### src/rtl/bitty_uart_tx.sv
// Memory-mapped 8N1 UART transmitter with a 4-entry byte FIFO on the bitty data bus.
// Registers: TXDATA (push), STATUS, BAUDDIV; frames are serialised LSB first on txd.
module bitty_uart_tx #(
   parameter logic [31:0] BASE_ADDR   = 32'h1000_0000,
   parameter logic [15:0] DEFAULT_DIV = 16'd433
) (
   input  logic        clk,
   input  logic        rst,
   input  logic        ce,
   input  logic        we,
   input  logic [31:0] addr,
   input  logic [3:0]  sel,
   input  logic [31:0] data_i,
   output logic [31:0] data_o,
   output logic        txd,
   output logic        tx_busy
);
   localparam int unsigned DEPTH = 4;
   localparam int unsigned PTR_W = 2;
   localparam int unsigned CNT_W = 3;
   localparam int unsigned DIV_W = 16;
   localparam int unsigned IDX_W = 3;

   typedef enum logic [1:0] {ST_IDLE, ST_START, ST_DATA, ST_STOP} state_e;

   state_e             state_q, state_d;
   logic [7:0]         shift_q, shift_d;
   logic [IDX_W-1:0]   bit_idx_q, bit_idx_d;
   logic [DIV_W-1:0]   bit_cnt_q, bit_cnt_d;
   logic [DIV_W-1:0]   reload_q, reload_d;
   logic [DIV_W-1:0]   baud_q, baud_d;
   logic               ovf_q, ovf_d;
   logic [PTR_W-1:0]   wptr_q, wptr_d;
   logic [PTR_W-1:0]   rptr_q, rptr_d;
   logic [CNT_W-1:0]   count_q, count_d;
   logic [7:0]         mem_q [DEPTH];
   logic [7:0]         mem_d [DEPTH];
   logic               txd_q, txd_d;
   logic               tx_busy_q, tx_busy_d;

   logic               hit, empty, full, pop, push, push_ok, ovf_clr;
   logic [1:0]         reg_sel;
   logic               unused_bits;

   assign unused_bits = ^{addr[1:0], data_i[31:16]};

   // Bus decode
   assign hit     = ce && (addr[31:4] == BASE_ADDR[31:4]);
   assign reg_sel = addr[3:2];
   assign empty   = (count_q == CNT_W'(0));
   assign full    = (count_q == CNT_W'(DEPTH));
   assign push    = hit && we && sel[0] && (reg_sel == 2'd0);
   assign ovf_clr = hit && we && sel[0] && (reg_sel == 2'd1) && data_i[3];

   // Transmit FSM; txd is registered from the next-state view so it changes with the state
   always_comb begin
      state_d   = state_q;
      shift_d   = shift_q;
      bit_idx_d = bit_idx_q;
      bit_cnt_d = bit_cnt_q;
      reload_d  = reload_q;
      pop       = 1'b0;
      unique case (state_q)
         ST_IDLE: begin
            if (!empty) begin
               pop       = 1'b1;
               shift_d   = mem_q[rptr_q];
               reload_d  = baud_q;
               bit_cnt_d = baud_q;
               state_d   = ST_START;
            end
         end
         ST_START: begin
            if (bit_cnt_q == DIV_W'(0)) begin
               state_d   = ST_DATA;
               bit_idx_d = IDX_W'(0);
               bit_cnt_d = reload_q;
            end else begin
               bit_cnt_d = bit_cnt_q - DIV_W'(1);
            end
         end
         ST_DATA: begin
            if (bit_cnt_q == DIV_W'(0)) begin
               bit_cnt_d = reload_q;
               shift_d   = shift_q >> 1;
               if (bit_idx_q == IDX_W'(7)) state_d = ST_STOP;
               else bit_idx_d = bit_idx_q + IDX_W'(1);
            end else begin
               bit_cnt_d = bit_cnt_q - DIV_W'(1);
            end
         end
         ST_STOP: begin
            if (bit_cnt_q == DIV_W'(0)) begin
               if (!empty) begin
                  pop       = 1'b1;
                  shift_d   = mem_q[rptr_q];
                  reload_d  = baud_q;
                  bit_cnt_d = baud_q;
                  state_d   = ST_START;
               end else begin
                  state_d = ST_IDLE;
               end
            end else begin
               bit_cnt_d = bit_cnt_q - DIV_W'(1);
            end
         end
         default: state_d = ST_IDLE;
      endcase

      unique case (state_d)
         ST_START: txd_d = 1'b0;
         ST_DATA:  txd_d = shift_d[0];
         default:  txd_d = 1'b1;
      endcase
   end

   // FIFO, overflow flag and baud divisor
   always_comb begin
      mem_d   = mem_q;
      wptr_d  = wptr_q;
      rptr_d  = rptr_q;
      count_d = count_q;
      ovf_d   = ovf_q;
      baud_d  = baud_q;
      push_ok = push && (!full || pop);
      if (push_ok) begin
         mem_d[wptr_q] = data_i[7:0];
         wptr_d        = wptr_q + PTR_W'(1);
      end
      if (pop) rptr_d = rptr_q + PTR_W'(1);
      if (push_ok && !pop)      count_d = count_q + CNT_W'(1);
      else if (!push_ok && pop) count_d = count_q - CNT_W'(1);
      if (push && full && !pop) ovf_d = 1'b1;
      else if (ovf_clr)         ovf_d = 1'b0;
      if (hit && we && (reg_sel == 2'd2)) begin
         if (sel[0]) baud_d[7:0]  = data_i[7:0];
         if (sel[1]) baud_d[15:8] = data_i[15:8];
      end
   end

   assign tx_busy_d = (state_d != ST_IDLE) || (count_d != CNT_W'(0));

   always_ff @(posedge clk or negedge rst) begin
      if (!rst) begin
         state_q   <= ST_IDLE;
         shift_q   <= '0;
         bit_idx_q <= '0;
         bit_cnt_q <= '0;
         reload_q  <= '0;
         baud_q    <= DEFAULT_DIV;
         ovf_q     <= 1'b0;
         wptr_q    <= '0;
         rptr_q    <= '0;
         count_q   <= '0;
         txd_q     <= 1'b1;
         tx_busy_q <= 1'b0;
         for (int i = 0; i < DEPTH; i++) mem_q[i] <= '0;
      end else begin
         state_q   <= state_d;
         shift_q   <= shift_d;
         bit_idx_q <= bit_idx_d;
         bit_cnt_q <= bit_cnt_d;
         reload_q  <= reload_d;
         baud_q    <= baud_d;
         ovf_q     <= ovf_d;
         wptr_q    <= wptr_d;
         rptr_q    <= rptr_d;
         count_q   <= count_d;
         txd_q     <= txd_d;
         tx_busy_q <= tx_busy_d;
         mem_q     <= mem_d;
      end
   end

   assign txd     = txd_q;
   assign tx_busy = tx_busy_q;

   // Read mux: combinational, zero unless this is a read hit
   always_comb begin
      data_o = 32'd0;
      if (hit && !we) begin
         unique case (reg_sel)
            2'd1:    data_o = {25'd0, count_q, ovf_q, empty, full, tx_busy_q};
            2'd2:    data_o = {16'd0, baud_q};
            default: data_o = 32'd0;
         endcase
      end
   end
endmodule

### config.mk
export PLATFORM = asap7
export DESIGN_NAME = bitty_uart_tx
export DESIGN_NICKNAME = d
export VERILOG_FILES = /design/src/rtl/bitty_uart_tx.sv
export SDC_FILE = /design/constraint.sdc
export NUM_CORES = 1
export LEC_CHECK = 0
export BUFFER_PORTS_ARGS = -buffer_cell BUFx4_ASAP7_75t_R
export CORE_MARGIN = 1.5
export CORE_UTILIZATION = 40
export CORNER = TC
export CTS_CLUSTER_DIAMETER = 20
export DETAILED_ROUTE_END_ITERATION = 10
export RECOVER_POWER = 25
export SLEW_MARGIN = 15
export SYNTH_ARGS = -nofsm -noshare
export SYNTH_HDL_FRONTEND = slang
export SYNTH_SLANG_ARGS = --single-unit
### constraint.sdc
# times in ps, capacitances in fF
create_clock -name clk -period 763 [get_ports clk]
set_clock_uncertainty 15 [all_clocks]
set_input_delay 38.15 -clock clk [delete_from_list [all_inputs] [get_ports clk]]
set_output_delay 38.15 -clock clk [all_outputs]
set_load 2 [all_outputs]
==> results_tabular.tex, run 1 <==
\begin{tabular}{lr}
\hline
Metric & Value \\
\hline
\multicolumn{2}{l}{\textbf{Finish}} \\
\quad Area growth syn-to-layout & 17.5\% \\
\quad Antenna diodes & 0 \\
\quad Final design instance area without fill & 101 sq um \\
\quad Most frequent cells in the layout & 103 x DFFASRHQNx1\_ASAP7\_75t\_R, 103 x TIEHIx1\_ASAP7\_75t\_R, 91 x NAND2x1\_ASAP7\_75t\_R, 77 x BUFx4\_ASAP7\_75t\_R, 68 x OA21x2\_ASAP7\_75t\_R \\
\quad Proportion of layout cells with a drive suffix above 1 & 35.1\% \\
\quad Final standard cell count with taps included and fillers excluded & 878 \\
\quad Number of nets in the final layout & 839 \\
\multicolumn{2}{l}{\textbf{Power}} \\
\quad Sequential share of power & 54.5\% \\
\quad Share of total power consumed by net switching & 28.2\% \\
\quad Total net switching power & 67.6 uW \\
\quad Clock share of power & 36.6\% \\
\quad Pwr per Cell Area & 2380 mW/mm\^{}2 \\
\quad Worst supply voltage drop on vdd & 0.824 mV \\
\quad Leakage component of the power & 0.0893 uW \\
\quad Cell internal pwr & 172 uW \\
\quad Proportion of power drawn by combinational gates & 9.0\% \\
\multicolumn{2}{l}{\textbf{Worst hold path}} \\
\quad Hold\_sp & data\_i[3] \\
\quad Worst min-delay path category & in -> reg \\
\multicolumn{2}{l}{\textbf{Routing}} \\
\quad Router iterations before antenna repair & 4 \\
\quad DR iter-0 viols & 111 \\
\quad Routed length on M3 & 850 um \\
\quad Drc violations & 0 \\
\quad Vias/cell & 6.79 \\
\quad Routed via count & 5,962 \\
\quad Remaining number of nets flagged by the antenna check after routing & 0 \\
\quad Sum of M4 wire segment lengths after detailed routing & 166 um \\
\quad DR WL/cell & 2.02 um \\
\quad Post-detailed-routing wire length & 1.78 mm \\
\quad Wire length the detailed router placed on M2 & 705 um \\
\quad Uppermost metal layer occupied by signal nets & M5 \\
\multicolumn{2}{l}{\textbf{Place}} \\
\quad Area after DPL & 96.4 sq um \\
\quad DP Wirelength & 1.28 mm \\
\quad Placer Congestion & 0.559 \\
\quad Buffers added on ports & 69 \\
\quad Placed Cells & 825 \\
\quad Worst-case setup slack after placement & 324 ps \\
\multicolumn{2}{l}{\textbf{Critical path}} \\
\quad Arrival time at the worst endpoint & 485 ps \\
\quad WP data required & 798 ps \\
\quad Count of buffer and inverter cells on the critical path & 0 \\
\quad Worst Setup End Kind & flop \\
\quad Family of cells with the greatest summed delay on the critical path & simple AND/OR/NAND/NOR gates \\
\quad Biggest fanout along the worst timing path & 17 \\
\quad Critical path, cell by cell & AND4x1, AND5x1, NOR2x1, OR4x1, NAND2x1, OA21x2 \\
\quad Worst Path Class, Setup & reg -> reg \\
\quad Element type at the critical path start & flop \\
\quad Worst Setup SP & bit\_cnt\_q[0]\$\_DFF\_PN0\_ \\
\quad Beginning of the worst register-to-register path & bit\_cnt\_q[0]\$\_DFF\_PN0\_ \\
\quad Critical Path Slowest Stage Cell & OR4x1\_ASAP7\_75t\_R \\
\quad Worst path max stage delay & 103 ps \\
\multicolumn{2}{l}{\textbf{Logic synthesis}} \\
\quad Count of synthesis-stage warnings from yosys & 1 \\
\quad Largest cells by area after synthesis & DFFASRHQNx1\_ASAP7\_75t\_R 45\%, NAND2x1\_ASAP7\_75t\_R 9.3\%, OA21x2\_ASAP7\_75t\_R 8.1\%, BUFx2\_ASAP7\_75t\_R 3.4\%, OA211x2\_ASAP7\_75t\_R 2.8\% \\
\quad Portion of the post-synthesis area used by sequential elements & 45.4\% \\
\quad Post-Synthesis Cell Area & 85.9 sq um \\
\quad Count of mapped cells out of synthesis & 583 \\
\quad Flip-flop and latch count after synthesis & 103 \\
\quad Synth top area share & 45.4\% \\
\quad Avg Inst Size Synth & 0.147 sq um \\
\quad Synth Flop Type & DFFASRHQNx1\_ASAP7\_75t\_R \\
\quad Cell accounting for the most synthesized area & DFFASRHQNx1\_ASAP7\_75t\_R \\
\quad Post-synthesis cell type count & 35 \\
\quad Async SR Flop Fraction & 100\% \\
\multicolumn{2}{l}{\textbf{Floorplan}} \\
\quad Total Die Area & 312 sq um \\
\quad Num ports & 106 \\
\quad Vertical die dimension & 17.7 um \\
\quad Core Footprint & 209 sq um \\
\quad Initial cell density of the core & 41.0\% \\
\quad Placement Rows & 53 \\
\quad Die width & 17.7 um \\
\multicolumn{2}{l}{\textbf{Job}} \\
\quad Max-cap viol count & 0 \\
\multicolumn{2}{l}{\textbf{STA}} \\
\quad Worst-case headroom to the max-slew limit & 4.75\% \\
\quad Final setup violation count & 0 \\
\quad Highest Clock Rate & 2220 MHz \\
\quad Least setup slack across all paths after layout & 313 ps \\
\quad Final Max Slew Viols & 0 \\
\quad Post-layout minimum cycle time & 450 ps \\
\quad Final Cycle Share & 58.9\% \\
\quad Total count of hold-check failures in the final report & 0 \\
\quad Setup Total Neg Slack & 0 ps \\
\quad Transition time at the pin with the least slew margin & 305 ps \\
\quad Setup repair after global routing missed its margin & false \\
\multicolumn{2}{l}{\textbf{Global route}} \\
\quad Overall track demand over capacity in global routing & 7.02\% \\
\quad Global-route wire length before repair & 2.81 mm \\
\quad Remaining global-route overflow & 0 \\
\quad Vias in the first global route & 5,495 \\
\quad Pin count of the biggest net entering global routing & 66 \\
\multicolumn{2}{l}{\textbf{Clocking}} \\
\quad Clk buf depth & 2 \\
\quad Number of buffers created by CTS & 9 \\
\quad Number of buffers inserted to repair setup after CTS & 0 \\
\quad Clk sinks & 103 \\
\quad Insertion delay of the later-clocked pin in the worst-skew pair & 68 ps \\
\quad Number of H-tree levels & 3 \\
\quad Clock transition at the registers of the reported paths & 31 ps \\
\quad Library cell used as clock root buffer & BUFx4\_ASAP7\_75t\_R \\
\quad Clock tree from TritonCTS & built \\
\multicolumn{2}{l}{\textbf{Run status}} \\
\quad Result of the run & complete, no violations \\
\hline
\end{tabular}
path summary, 6_finish.rpt:
kind | to | depth (start not counted) | slack, ps
hold / removal | mem_q[3]$_DFFE_PN0P_ | 3 | 5
hold reg to reg | shift_q[1]$_DFFE_PN0P_ | 1 | 41
setup reg to reg | mem_q[1]$_DFFE_PN0P_ | 6 | 313
setup / recovery | mem_q[1]$_DFFE_PN0P_ | 6 | 313
min in group asynchronous | reload_q[13]$_DFFE_PN0P_ | 3 | 35
max in group asynchronous | baud_q[4]$_DFFE_PN1P_ | 4 | 491
registers in the layout, summed over array words and instances (netlist names):
| name | cells |
|---|---|
| rptr_q | 2 |
| wptr_q | 2 |
| txd | 1 |
| mem_q | 32 |
| ovf_q | 1 |
| shift_q | 8 |
| reload_q | 16 |
| tx_busy | 1 |
| state_q | 2 |
| count_q | 3 |
| bit_cnt_q | 16 |
| baud_q | 16 |
| bit_idx_q | 3 |
tightest hold or removal path, cell delays in order:
cell,delay [ps]
BUFx2_ASAP7_75t_R,15
BUFx4_ASAP7_75t_R,28
OA21x2_ASAP7_75t_R,25
routing by layer:
metal / vias up / global-route usage, %
M1: 2240 / -
M2: 3383 / 16.8
M3: 294 / 13.5
M4: 45 / 2.22
M5: 0 / 1.94
M6: 0 / 0
M7: - / 0
final cells by class:
type / instances / area, sq um
tap: 106 / 3.09
fill: 1059 / 108
tie: 119 / 5.21
sequential: 103 / 39.0
inverter: 43 / 1.88
clock buffer: 11 / 1.20
clock inverter: 5 / 0.685
timing repair buffer: 109 / 9.97
multi-input combinational: 382 / 39.9
cell families (layout without fill, tap and decap cells):
group / after synthesis / count (layout) / synth area share (%)
buffers and inverters: 96 / 168 / 8.06
AND/OR/NAND/NOR: 194 / 194 / 20.4
adder cells (fa/ha/maj): 1 / 1 / 0.153
AO/OA/AOI/OAI: 175 / 175 / 23.6
XOR/XNOR: 12 / 12 / 2.24
flip-flops: 103 / 103 / 45.4
other: 2 / 119 / 0.102
metrics by stage:
| step | hold WS (ps) | util, % | total power, uW |
|---|---|---|---|
| 3_3_place_gp | 41.6 | 46.0 | 153 |
| 3_5_place_dp | 42.2 | 46.0 | 153 |
| 6_report | 5.11 | 48.2 | 240 |
| 5_1_grt | 0.00931 | 48.2 | 247 |
| 2_1_floorplan | -3.52 | - | 143 |
| 4_1_cts | 0.166 | 48.2 | 241 |
Yosys cell counts, drive strengths merged, types with 13 or more instances:
library cell / number
OR4: 13
NAND2: 92
OAI21: 17
NOR2: 25
OR3: 15
BUF: 53
INV: 43
AND2: 19
AOI21: 19
DFFASRHQN: 103
OA211: 21
OA21: 68
power groups by stage:
stage          combinational [uW]  sequential (uW)  clock [uW]
2_1_floorplan                8.00              135           0
3_3_place_gp                 18.1              135           0
3_5_place_dp                 18.2              135           0
4_1_cts                      21.3              131        89.6
5_1_grt                      22.8              131        94.0
6_report                     21.5              131        87.7
what timing repair did:
| item | CTS | global route |
|---|---|---|
| hold buffers | 36 | 1 |
| gates resized for setup | 0 | 0 |
| endpoints found under the setup margin | 0 | 0 |
| hold endpoints to repair | 113 | 5 |
Power figures use the tool's default switching activity.
==> run 2, diff against run 1 <==
--- a/config.mk
+++ b/config.mk
@@ -5,6 +5,7 @@
 export SDC_FILE = /design/constraint.sdc
 export NUM_CORES = 1
 export LEC_CHECK = 0
+export ABC_AREA = 1
 export BUFFER_PORTS_ARGS = -buffer_cell BUFx4_ASAP7_75t_R
 export CORE_MARGIN = 1.5
 export CORE_UTILIZATION = 40
==> constraint.sdc (replaced) <==
# times in ps, capacitances in fF
create_clock -name clk -period 460 [get_ports clk]
set_clock_uncertainty 15 [all_clocks]
set_input_delay 23 -clock clk [delete_from_list [all_inputs] [get_ports clk]]
set_output_delay 23 -clock clk [all_outputs]
set_load 2 [all_outputs]
==> run 2 against run 1 <==
  * Area after synthesis grew 20%
  * Cell count grew 28%
  * Flip-flop and latch count is the same
  * Core utilization down 0.85 points
  * Critical path depth rose by 4
  * Synthesized cell count rose by 37%
  * Non-clock buffer count up 17
  * Clock power is 78% higher
  * Wire length grew 20%
  * Die area rose by 16%
  * Sequential share of layout area down 6.4 points
  * Largest cell class unchanged
==> results_tabular.tex, run 2 <==
\begin{tabular}{lr}
\hline
Metric & Value \\
\hline
\multicolumn{2}{l}{\textbf{Clocking}} \\
\quad Clock tree from TritonCTS & built \\
\quad CTS Hold Buffers Added & 48 \\
\quad Library cell used as clock root buffer & BUFx4\_ASAP7\_75t\_R \\
\quad Number of buffers inserted to repair setup after CTS & 0 \\
\quad Clk buf depth & 2 \\
\quad Number of H-tree levels & 3 \\
\quad Clock transition at the registers of the reported paths & 34 ps \\
\quad Number of buffers created by CTS & 9 \\
\quad Insertion delay of the later-clocked pin in the worst-skew pair & 72 ps \\
\quad Clk sinks & 103 \\
\quad Post-CTS resize count & 0 \\
\multicolumn{2}{l}{\textbf{Floorplan}} \\
\quad Placement Rows & 59 \\
\quad Num ports & 106 \\
\quad Die width & 19.1 um \\
\quad Vertical die dimension & 19.1 um \\
\quad Total Die Area & 363 sq um \\
\quad Initial cell density of the core & 40.4\% \\
\quad Core Footprint & 255 sq um \\
\multicolumn{2}{l}{\textbf{STA}} \\
\quad Final setup violation count & 0 \\
\quad Final Cycle Share & 89.3\% \\
\quad Setup repair after global routing missed its margin & false \\
\quad Post-layout minimum cycle time & 411 ps \\
\quad Transition time at the pin with the least slew margin & 227 ps \\
\quad Worst-case headroom to the max-slew limit & 29.0\% \\
\quad Highest Clock Rate & 2440 MHz \\
\quad Total count of hold-check failures in the final report & 0 \\
\quad Final Max Slew Viols & 0 \\
\quad WHS & 5.17 ps \\
\quad Setup Total Neg Slack & 0 ps \\
\multicolumn{2}{l}{\textbf{Global route}} \\
\quad Global-route wire length before repair & 3.38 mm \\
\quad Overall track demand over capacity in global routing & 7.16\% \\
\quad Pin count of the biggest net entering global routing & 49 \\
\quad Vias in the first global route & 6,571 \\
\quad Remaining global-route overflow & 0 \\
\multicolumn{2}{l}{\textbf{Finish}} \\
\quad Number of nets in the final layout & 1,070 \\
\quad Antenna diodes & 0 \\
\quad Register bank with the most flops & mem\_q \\
\quad Total of fill cells in the finished design & 1,415 \\
\quad Number of flip-flops under the largest register name & 32 \\
\quad Final standard cell count with taps included and fillers excluded & 1,121 \\
\quad Proportion of layout cells with a drive suffix above 1 & 20.3\% \\
\quad Most common library cell in the layout ignoring fill and taps & NOR2x1\_ASAP7\_75t\_R \\
\quad Most frequent cells in the layout & 123 x NOR2x1\_ASAP7\_75t\_R, 117 x INVx1\_ASAP7\_75t\_R, 103 x DFFASRHQNx1\_ASAP7\_75t\_R, 103 x TIEHIx1\_ASAP7\_75t\_R, 90 x NAND2x1\_ASAP7\_75t\_R \\
\quad Area growth syn-to-layout & 17.3\% \\
\quad Fin util & 47.4\% \\
\multicolumn{2}{l}{\textbf{Place}} \\
\quad DP Wirelength & 1.55 mm \\
\quad Placed Cells & 1,057 \\
\quad Buffers added on ports & 69 \\
\quad Placer Congestion & 0.562 \\
\multicolumn{2}{l}{\textbf{Run status}} \\
\quad Result of the run & complete, no violations \\
\multicolumn{2}{l}{\textbf{Logic synthesis}} \\
\quad Cell accounting for the most synthesized area & DFFASRHQNx1\_ASAP7\_75t\_R \\
\quad Count of synthesis-stage warnings from yosys & 1 \\
\quad Flip-flop and latch count after synthesis & 103 \\
\quad Post-synthesis cell type count & 35 \\
\quad Synth top area share & 37.9\% \\
\quad Count of mapped cells out of synthesis & 800 \\
\quad Post-Synthesis Cell Area & 103 sq um \\
\quad Avg Inst Size Synth & 0.129 sq um \\
\quad Synth Flop Type & DFFASRHQNx1\_ASAP7\_75t\_R \\
\quad Largest cells by area after synthesis & DFFASRHQNx1\_ASAP7\_75t\_R 38\%, NOR2x1\_ASAP7\_75t\_R 10\%, NAND2x1\_ASAP7\_75t\_R 7.6\%, NAND3x1\_ASAP7\_75t\_R 6.5\%, OAI21x1\_ASAP7\_75t\_R 5.7\% \\
\quad Count leader, synth & NOR2x1\_ASAP7\_75t\_R \\
\quad Async SR Flop Fraction & 100\% \\
\quad Commonest cells post-synth & 123 x NOR2x1\_ASAP7\_75t\_R, 117 x INVx1\_ASAP7\_75t\_R, 103 x DFFASRHQNx1\_ASAP7\_75t\_R \\
\quad Portion of the post-synthesis area used by sequential elements & 37.9\% \\
\multicolumn{2}{l}{\textbf{Power}} \\
\quad Worst supply voltage drop on vdd & 1.54 mV \\
\quad Pwr per Cell Area & 3180 mW/mm\^{}2 \\
\quad Total net switching power & 136 uW \\
\quad Leakage component of the power & 0.0969 uW \\
\quad Cell internal pwr & 248 uW \\
\quad Share of total power consumed by net switching & 35.4\% \\
\quad Sequential share of power & 47.3\% \\
\quad Clock share of power & 40.5\% \\
\quad Proportion of power drawn by combinational gates & 12.2\% \\
\quad Overall power consumption & 385 uW \\
\multicolumn{2}{l}{\textbf{Job}} \\
\quad Max-cap viol count & 0 \\
\multicolumn{2}{l}{\textbf{Routing}} \\
\quad Vias/cell & 6.36 \\
\quad Remaining number of nets flagged by the antenna check after routing & 0 \\
\quad DR iter-0 viols & 133 \\
\quad Post-detailed-routing wire length & 2.14 mm \\
\quad DR WL/cell & 1.91 um \\
\quad Routed via count & 7,131 \\
\quad Router iterations before antenna repair & 4 \\
\quad Drc violations & 0 \\
\multicolumn{2}{l}{\textbf{Critical path}} \\
\quad Biggest fanout along the worst timing path & 32 \\
\quad WP data required & 496 ps \\
\quad Worst Setup End Kind & flop \\
\quad Worst Path Class, Setup & reg -> reg \\
\quad Arrival time at the worst endpoint & 447 ps \\
\quad Worst path max stage delay & 87 ps \\
\quad Critical Path Slowest Stage Cell & DFFASRHQNx1\_ASAP7\_75t\_R \\
\quad Critical path, cell by cell & NAND2x2, NOR2x2, NAND2x2, OAI21x1, AOI21x1, INVx1, NAND2x2, BUFx6f, OAI21x1, NAND2x1 \\
\quad Depth of the most critical reg-to-reg path & 10 \\
\quad Element type at the critical path start & flop \\
\quad Most repeated library cell on the critical path & NAND2x2\_ASAP7\_75t\_R \\
\multicolumn{2}{l}{\textbf{Worst hold path}} \\
\quad Worst min-delay path category & in -> reg \\
\quad Worst hold path stage count & 5 \\
\hline
\end{tabular}
[run 2: cell types whose count changed in the layout (fill, tap and decap cells not counted), moves of 11 or more]
cell and change:
NOR2x1_ASAP7_75t_R +98, INVx1_ASAP7_75t_R +74, OA21x2_ASAP7_75t_R -53, AO21x1_ASAP7_75t_R +45
NAND3x1_ASAP7_75t_R +42, AND3x1_ASAP7_75t_R +36, OAI21x1_ASAP7_75t_R +33, OA211x2_ASAP7_75t_R -21
BUFx2_ASAP7_75t_R +11
[run 2: worst paths after layout]
path / startpoint / to / slack (ps)
min in group asynchronous: rst / txd$_DFF_PN1_ / 19
setup reg to reg: bit_cnt_q[0]$_DFF_PN0_ / mem_q[10]$_DFFE_PN0P_ / 49
setup / recovery: bit_cnt_q[0]$_DFF_PN0_ / mem_q[10]$_DFFE_PN0P_ / 49
hold reg to reg: bit_idx_q[1]$_DFFE_PN0P_ / bit_idx_q[1]$_DFFE_PN0P_ / 43
hold / removal: addr[3] / ovf_q$_DFFE_PN0P_ / 5
max in group asynchronous: rst / count_q[2]$_DFF_PN0_ / 278
[run 2: power by group through the flow]
stage | clock network [uW] | registers [uW] | logic [uW]
finish | 156 | 182 | 47.0
global placement | 0 | 189 | 41.3
CTS | 159 | 182 | 47.4
detailed placement | 0 | 189 | 41.4
global route | 166 | 182 | 50.1
floorplan | 0 | 189 | 22.0
[run 2: area by class of cell]
class / count / area (sq um) / share of cell area (%)
multi-input combinational: 516 / 53.8 / 44.5
sequential: 103 / 39.0 / 32.3
timing repair buffer: 126 / 11.5 / 9.47
inverter: 123 / 5.47 / 4.52
tie: 119 / 5.21 / 4.30
tap: 118 / 3.44 / 2.84
clock inverter: 7 / 1.65 / 1.36
clock buffer: 9 / 0.919 / 0.759
[run 2: cells by family (layout without fill, tap and decap cells)]
group | count (synthesis) | after routing | synth area share (%)
AO/OA/AOI/OAI | 159 | 159 | 16.9
XOR/XNOR | 11 | 11 | 1.71
buffers and inverters | 179 | 265 | 9.88
flip-flops | 103 | 103 | 37.9
other | 2 | 119 | 0.0848
AND/OR/NAND/NOR | 346 | 346 | 33.6
[run 2: metal layers]
layer,wire length (um),global-route usage (%),up-vias
M7,0,0,-
M6,0,0,0
M5,63,1.52,0
M4,176,2.18,58
M3,1060,14.6,327
M2,842,16.5,3935
M1,-,-,2811
[run 2: worst max-delay path: cells and delay by family, from the launching register on]
kind                   cells  cell delay [ps]
flip-flops                 1               87
AND/OR/NAND/NOR            5              120
buffers and inverters      2               61
AO/OA/AOI/OAI              3               90
[run 2: stage by stage]
step                worst slack [ps]  area (sq um)
CTS                             56.0           121
finish                          49.4           121
detailed placement              56.5           115
global route                    35.3           121
global placement                59.0           115
floorplan                        106           108
==> run 3, diff against run 2 <==
--- a/config.mk
+++ b/config.mk
@@ -8,10 +8,11 @@
 export ABC_AREA = 1
 export BUFFER_PORTS_ARGS = -buffer_cell BUFx4_ASAP7_75t_R
 export CORE_MARGIN = 1.5
-export CORE_UTILIZATION = 40
+export CORE_UTILIZATION = 59
 export CORNER = TC
 export CTS_CLUSTER_DIAMETER = 20
 export DETAILED_ROUTE_END_ITERATION = 10
+export PLACE_DENSITY = 0.83
 export RECOVER_POWER = 25
 export SLEW_MARGIN = 15
 export SYNTH_ARGS = -nofsm -noshare
==> run 3 against run 2 <==
  * Wire length shrank 5.2%
  * Via count grew 1.6%
  * Sequential share of layout area grew 0.27 points
  * Critical path depth is the same
==> results_tabular.tex, run 3 (synthesis results as in run 2) <==
\begin{tabular}{lr}
\hline
Metric & Value \\
\hline
\multicolumn{2}{l}{\textbf{Floorplan}} \\
\quad Vertical die dimension & 16.2 um \\
\quad Die width & 16.2 um \\
\quad Placement Rows & 48 \\
\quad Num ports & 106 \\
\quad Total Die Area & 263 sq um \\
\quad Initial cell density of the core & 60.4\% \\
\quad Core Footprint & 171 sq um \\
\multicolumn{2}{l}{\textbf{Power}} \\
\quad Clock share of power & 39.7\% \\
\quad Pwr per Cell Area & 3160 mW/mm\^{}2 \\
\quad Worst supply voltage drop on vdd & 1.79 mV \\
\quad Share of total power consumed by net switching & 33.6\% \\
\quad Leakage component of the power & 0.0972 uW \\
\quad Cell internal pwr & 251 uW \\
\quad Proportion of power drawn by combinational gates & 12.3\% \\
\quad Overall power consumption & 379 uW \\
\quad Total net switching power & 127 uW \\
\quad Sequential share of power & 48.1\% \\
\multicolumn{2}{l}{\textbf{Worst hold path}} \\
\quad Worst min-delay path category & in -> reg \\
\multicolumn{2}{l}{\textbf{Critical path}} \\
\quad Critical Path Slowest Stage Cell & DFFASRHQNx1\_ASAP7\_75t\_R \\
\quad WP data required & 497 ps \\
\quad Most repeated library cell on the critical path & NAND2x2\_ASAP7\_75t\_R \\
\quad Biggest fanout along the worst timing path & 12 \\
\quad Element type at the critical path start & flop \\
\quad Worst Setup End Kind & flop \\
\quad Arrival time at the worst endpoint & 443 ps \\
\quad Critical path, cell by cell & NAND2x2, NOR2x2, NAND2x2, OAI21x1, AOI21x1, INVx1, NAND2x2, BUFx6f, OAI21x1, NAND2x1 \\
\quad Count of buffer and inverter cells on the critical path & 2 \\
\quad Worst path max stage delay & 87 ps \\
\quad Worst Path Class, Setup & reg -> reg \\
\quad Family of cells with the greatest summed delay on the critical path & simple AND/OR/NAND/NOR gates \\
\multicolumn{2}{l}{\textbf{Routing}} \\
\quad DR iter-0 viols & 195 \\
\quad Remaining number of nets flagged by the antenna check after routing & 0 \\
\quad Routed via count & 7,242 \\
\quad Wire length the detailed router placed on M2 & 699 um \\
\quad Router iterations before antenna repair & 4 \\
\quad Sum of M4 wire segment lengths after detailed routing & 241 um \\
\quad DR WL/cell & 1.84 um \\
\quad Routed length on M3 & 1.02 mm \\
\quad Post-detailed-routing wire length & 2.03 mm \\
\quad Vias/cell & 6.59 \\
\quad Drc violations & 0 \\
\multicolumn{2}{l}{\textbf{Clocking}} \\
\quad Clk buf depth & 2 \\
\quad Number of H-tree levels & 3 \\
\quad Number of buffers created by CTS & 9 \\
\quad Number of buffers inserted to repair setup after CTS & 0 \\
\quad Library cell used as clock root buffer & BUFx4\_ASAP7\_75t\_R \\
\quad Clk sinks & 103 \\
\quad Clock tree from TritonCTS & built \\
\quad CTS Hold Buffers Added & 45 \\
\quad Insertion delay of the later-clocked pin in the worst-skew pair & 70 ps \\
\quad Post-CTS resize count & 0 \\
\quad Clock transition at the registers of the reported paths & 32 ps \\
\multicolumn{2}{l}{\textbf{STA}} \\
\quad Highest Clock Rate & 2470 MHz \\
\quad Final Cycle Share & 88.2\% \\
\quad Least setup slack across all paths after layout & 54.4 ps \\
\quad Total count of hold-check failures in the final report & 0 \\
\quad Post-layout minimum cycle time & 406 ps \\
\quad Setup Total Neg Slack & 0 ps \\
\quad Setup repair after global routing missed its margin & false \\
\quad Final setup violation count & 0 \\
\quad Transition time at the pin with the least slew margin & 298 ps \\
\quad Final Max Slew Viols & 0 \\
\quad Worst-case headroom to the max-slew limit & 7.00\% \\
\quad WHS & 6.97 ps \\
\multicolumn{2}{l}{\textbf{Finish}} \\
\quad Proportion of layout cells with a drive suffix above 1 & 20.3\% \\
\quad Total of fill cells in the finished design & 861 \\
\quad Number of flip-flops under the largest register name & 32 \\
\quad Multi-input combinational cell area & 53.8 sq um \\
\quad Number of nets in the final layout & 1,070 \\
\quad Most common library cell in the layout ignoring fill and taps & NOR2x1\_ASAP7\_75t\_R \\
\quad Antenna diodes & 0 \\
\quad Register area & 39.0 sq um \\
\quad Register bank with the most flops & mem\_q \\
\quad Area growth syn-to-layout & 16.3\% \\
\quad Most frequent cells in the layout & 123 x NOR2x1\_ASAP7\_75t\_R, 117 x INVx1\_ASAP7\_75t\_R, 103 x DFFASRHQNx1\_ASAP7\_75t\_R, 103 x TIEHIx1\_ASAP7\_75t\_R, 90 x NAND2x1\_ASAP7\_75t\_R \\
\multicolumn{2}{l}{\textbf{Global route}} \\
\quad Vias in the first global route & 6,729 \\
\quad Overall track demand over capacity in global routing & 9.59\% \\
\quad Remaining global-route overflow & 0 \\
\quad Pin count of the biggest net entering global routing & 60 \\
\quad Global-route wire length before repair & 3.30 mm \\
\multicolumn{2}{l}{\textbf{Run status}} \\
\quad Result of the run & complete, no violations \\
\multicolumn{2}{l}{\textbf{Place}} \\
\quad Buffers added on ports & 69 \\
\quad Worst-case setup slack after placement & 65.4 ps \\
\quad DP Wirelength & 1.50 mm \\
\quad Placer Congestion & 0.547 \\
\multicolumn{2}{l}{\textbf{Job}} \\
\quad Max-cap viol count & 0 \\
\hline
\end{tabular}
==> run 3: cell types whose count changed in the layout (fill, tap and decap cells not counted), sizes merged <==
cell / before / now
CKINVDC: 4 / 2
INV: 126 / 127
BUF: 135 / 136
==> run 3: layout make-up <==
| type | instances | share of cell area [%] |
|---|---|---|
| tie | 119 | 4.34 |
| clock buffer | 10 | 0.911 |
| sequential | 103 | 32.5 |
| inverter | 123 | 4.56 |
| multi-input combinational | 516 | 44.8 |
| clock inverter | 6 | 0.875 |
| tap | 96 | 2.33 |
| timing repair buffer | 126 | 9.60 |
==> run 3: final timing paths <==
path / start / endpoint / slack [ps] / cells past startpoint
min: addr[3] / ovf_q$_DFFE_PN0P_ / 7 / 5
max: bit_cnt_q[0]$_DFF_PN0_ / mem_q[13]$_DFFE_PN0P_ / 54 / 10
max reg2reg: bit_cnt_q[0]$_DFF_PN0_ / mem_q[13]$_DFFE_PN0P_ / 54 / 10
max in group asynchronous: rst / bit_cnt_q[1]$_DFF_PN0_ / 256 / 5
min reg2reg: bit_idx_q[1]$_DFFE_PN0P_ / bit_idx_q[1]$_DFFE_PN0P_ / 43 / 1
min in group asynchronous: rst / reload_q[6]$_DFFE_PN0P_ / 42 / 4
==> run 3: worst register-to-register path, stage by stage (launching register included) <==
cell                     delay, ps
DFFASRHQNx1_ASAP7_75t_R         87
NAND2x2_ASAP7_75t_R             31
NOR2x2_ASAP7_75t_R              25
NAND2x2_ASAP7_75t_R             31
OAI21x1_ASAP7_75t_R             25
AOI21x1_ASAP7_75t_R             34
INVx1_ASAP7_75t_R               27
NAND2x2_ASAP7_75t_R             42
BUFx6f_ASAP7_75t_R              37
OAI21x1_ASAP7_75t_R             19
NAND2x1_ASAP7_75t_R             15
==> run 3: power by group through the flow <==
stage / Sequential (uW) / Clock (uW) / Combinational (uW)
4_1_cts: 182 / 151 / 46.0
3_3_place_gp: 189 / 0 / 40.5
5_1_grt: 182 / 159 / 49.3
2_1_floorplan: 189 / 0 / 22.0
6_report: 182 / 150 / 46.5
3_5_place_dp: 189 / 0 / 40.7
==> run 3: metal layers <==
| layer | track usage, % | part of all wire, % | up-vias |
|---|---|---|---|
| M7 | 0 | 0 | - |
| M1 | - | - | 2811 |
| M5 | 2.17 | 3.4 | 0 |
| M3 | 19.5 | 50 | 449 |
| M4 | 3.32 | 12 | 58 |
| M2 | 21.7 | 35 | 3924 |
| M6 | 0 | 0 | 0 |
==> run 3: through the flow <==
| step | utilization (%) | instances | area (sq um) |
|---|---|---|---|
| after floorplan | - | 917 | 108 |
| after global placement | 67.1 | 1038 | 115 |
| after detailed placement | 67.1 | 1038 | 115 |
| after CTS | 70.3 | 1099 | 120 |
| after global routing | 70.3 | 1099 | 120 |
| final | 70.3 | 1099 | 120 |
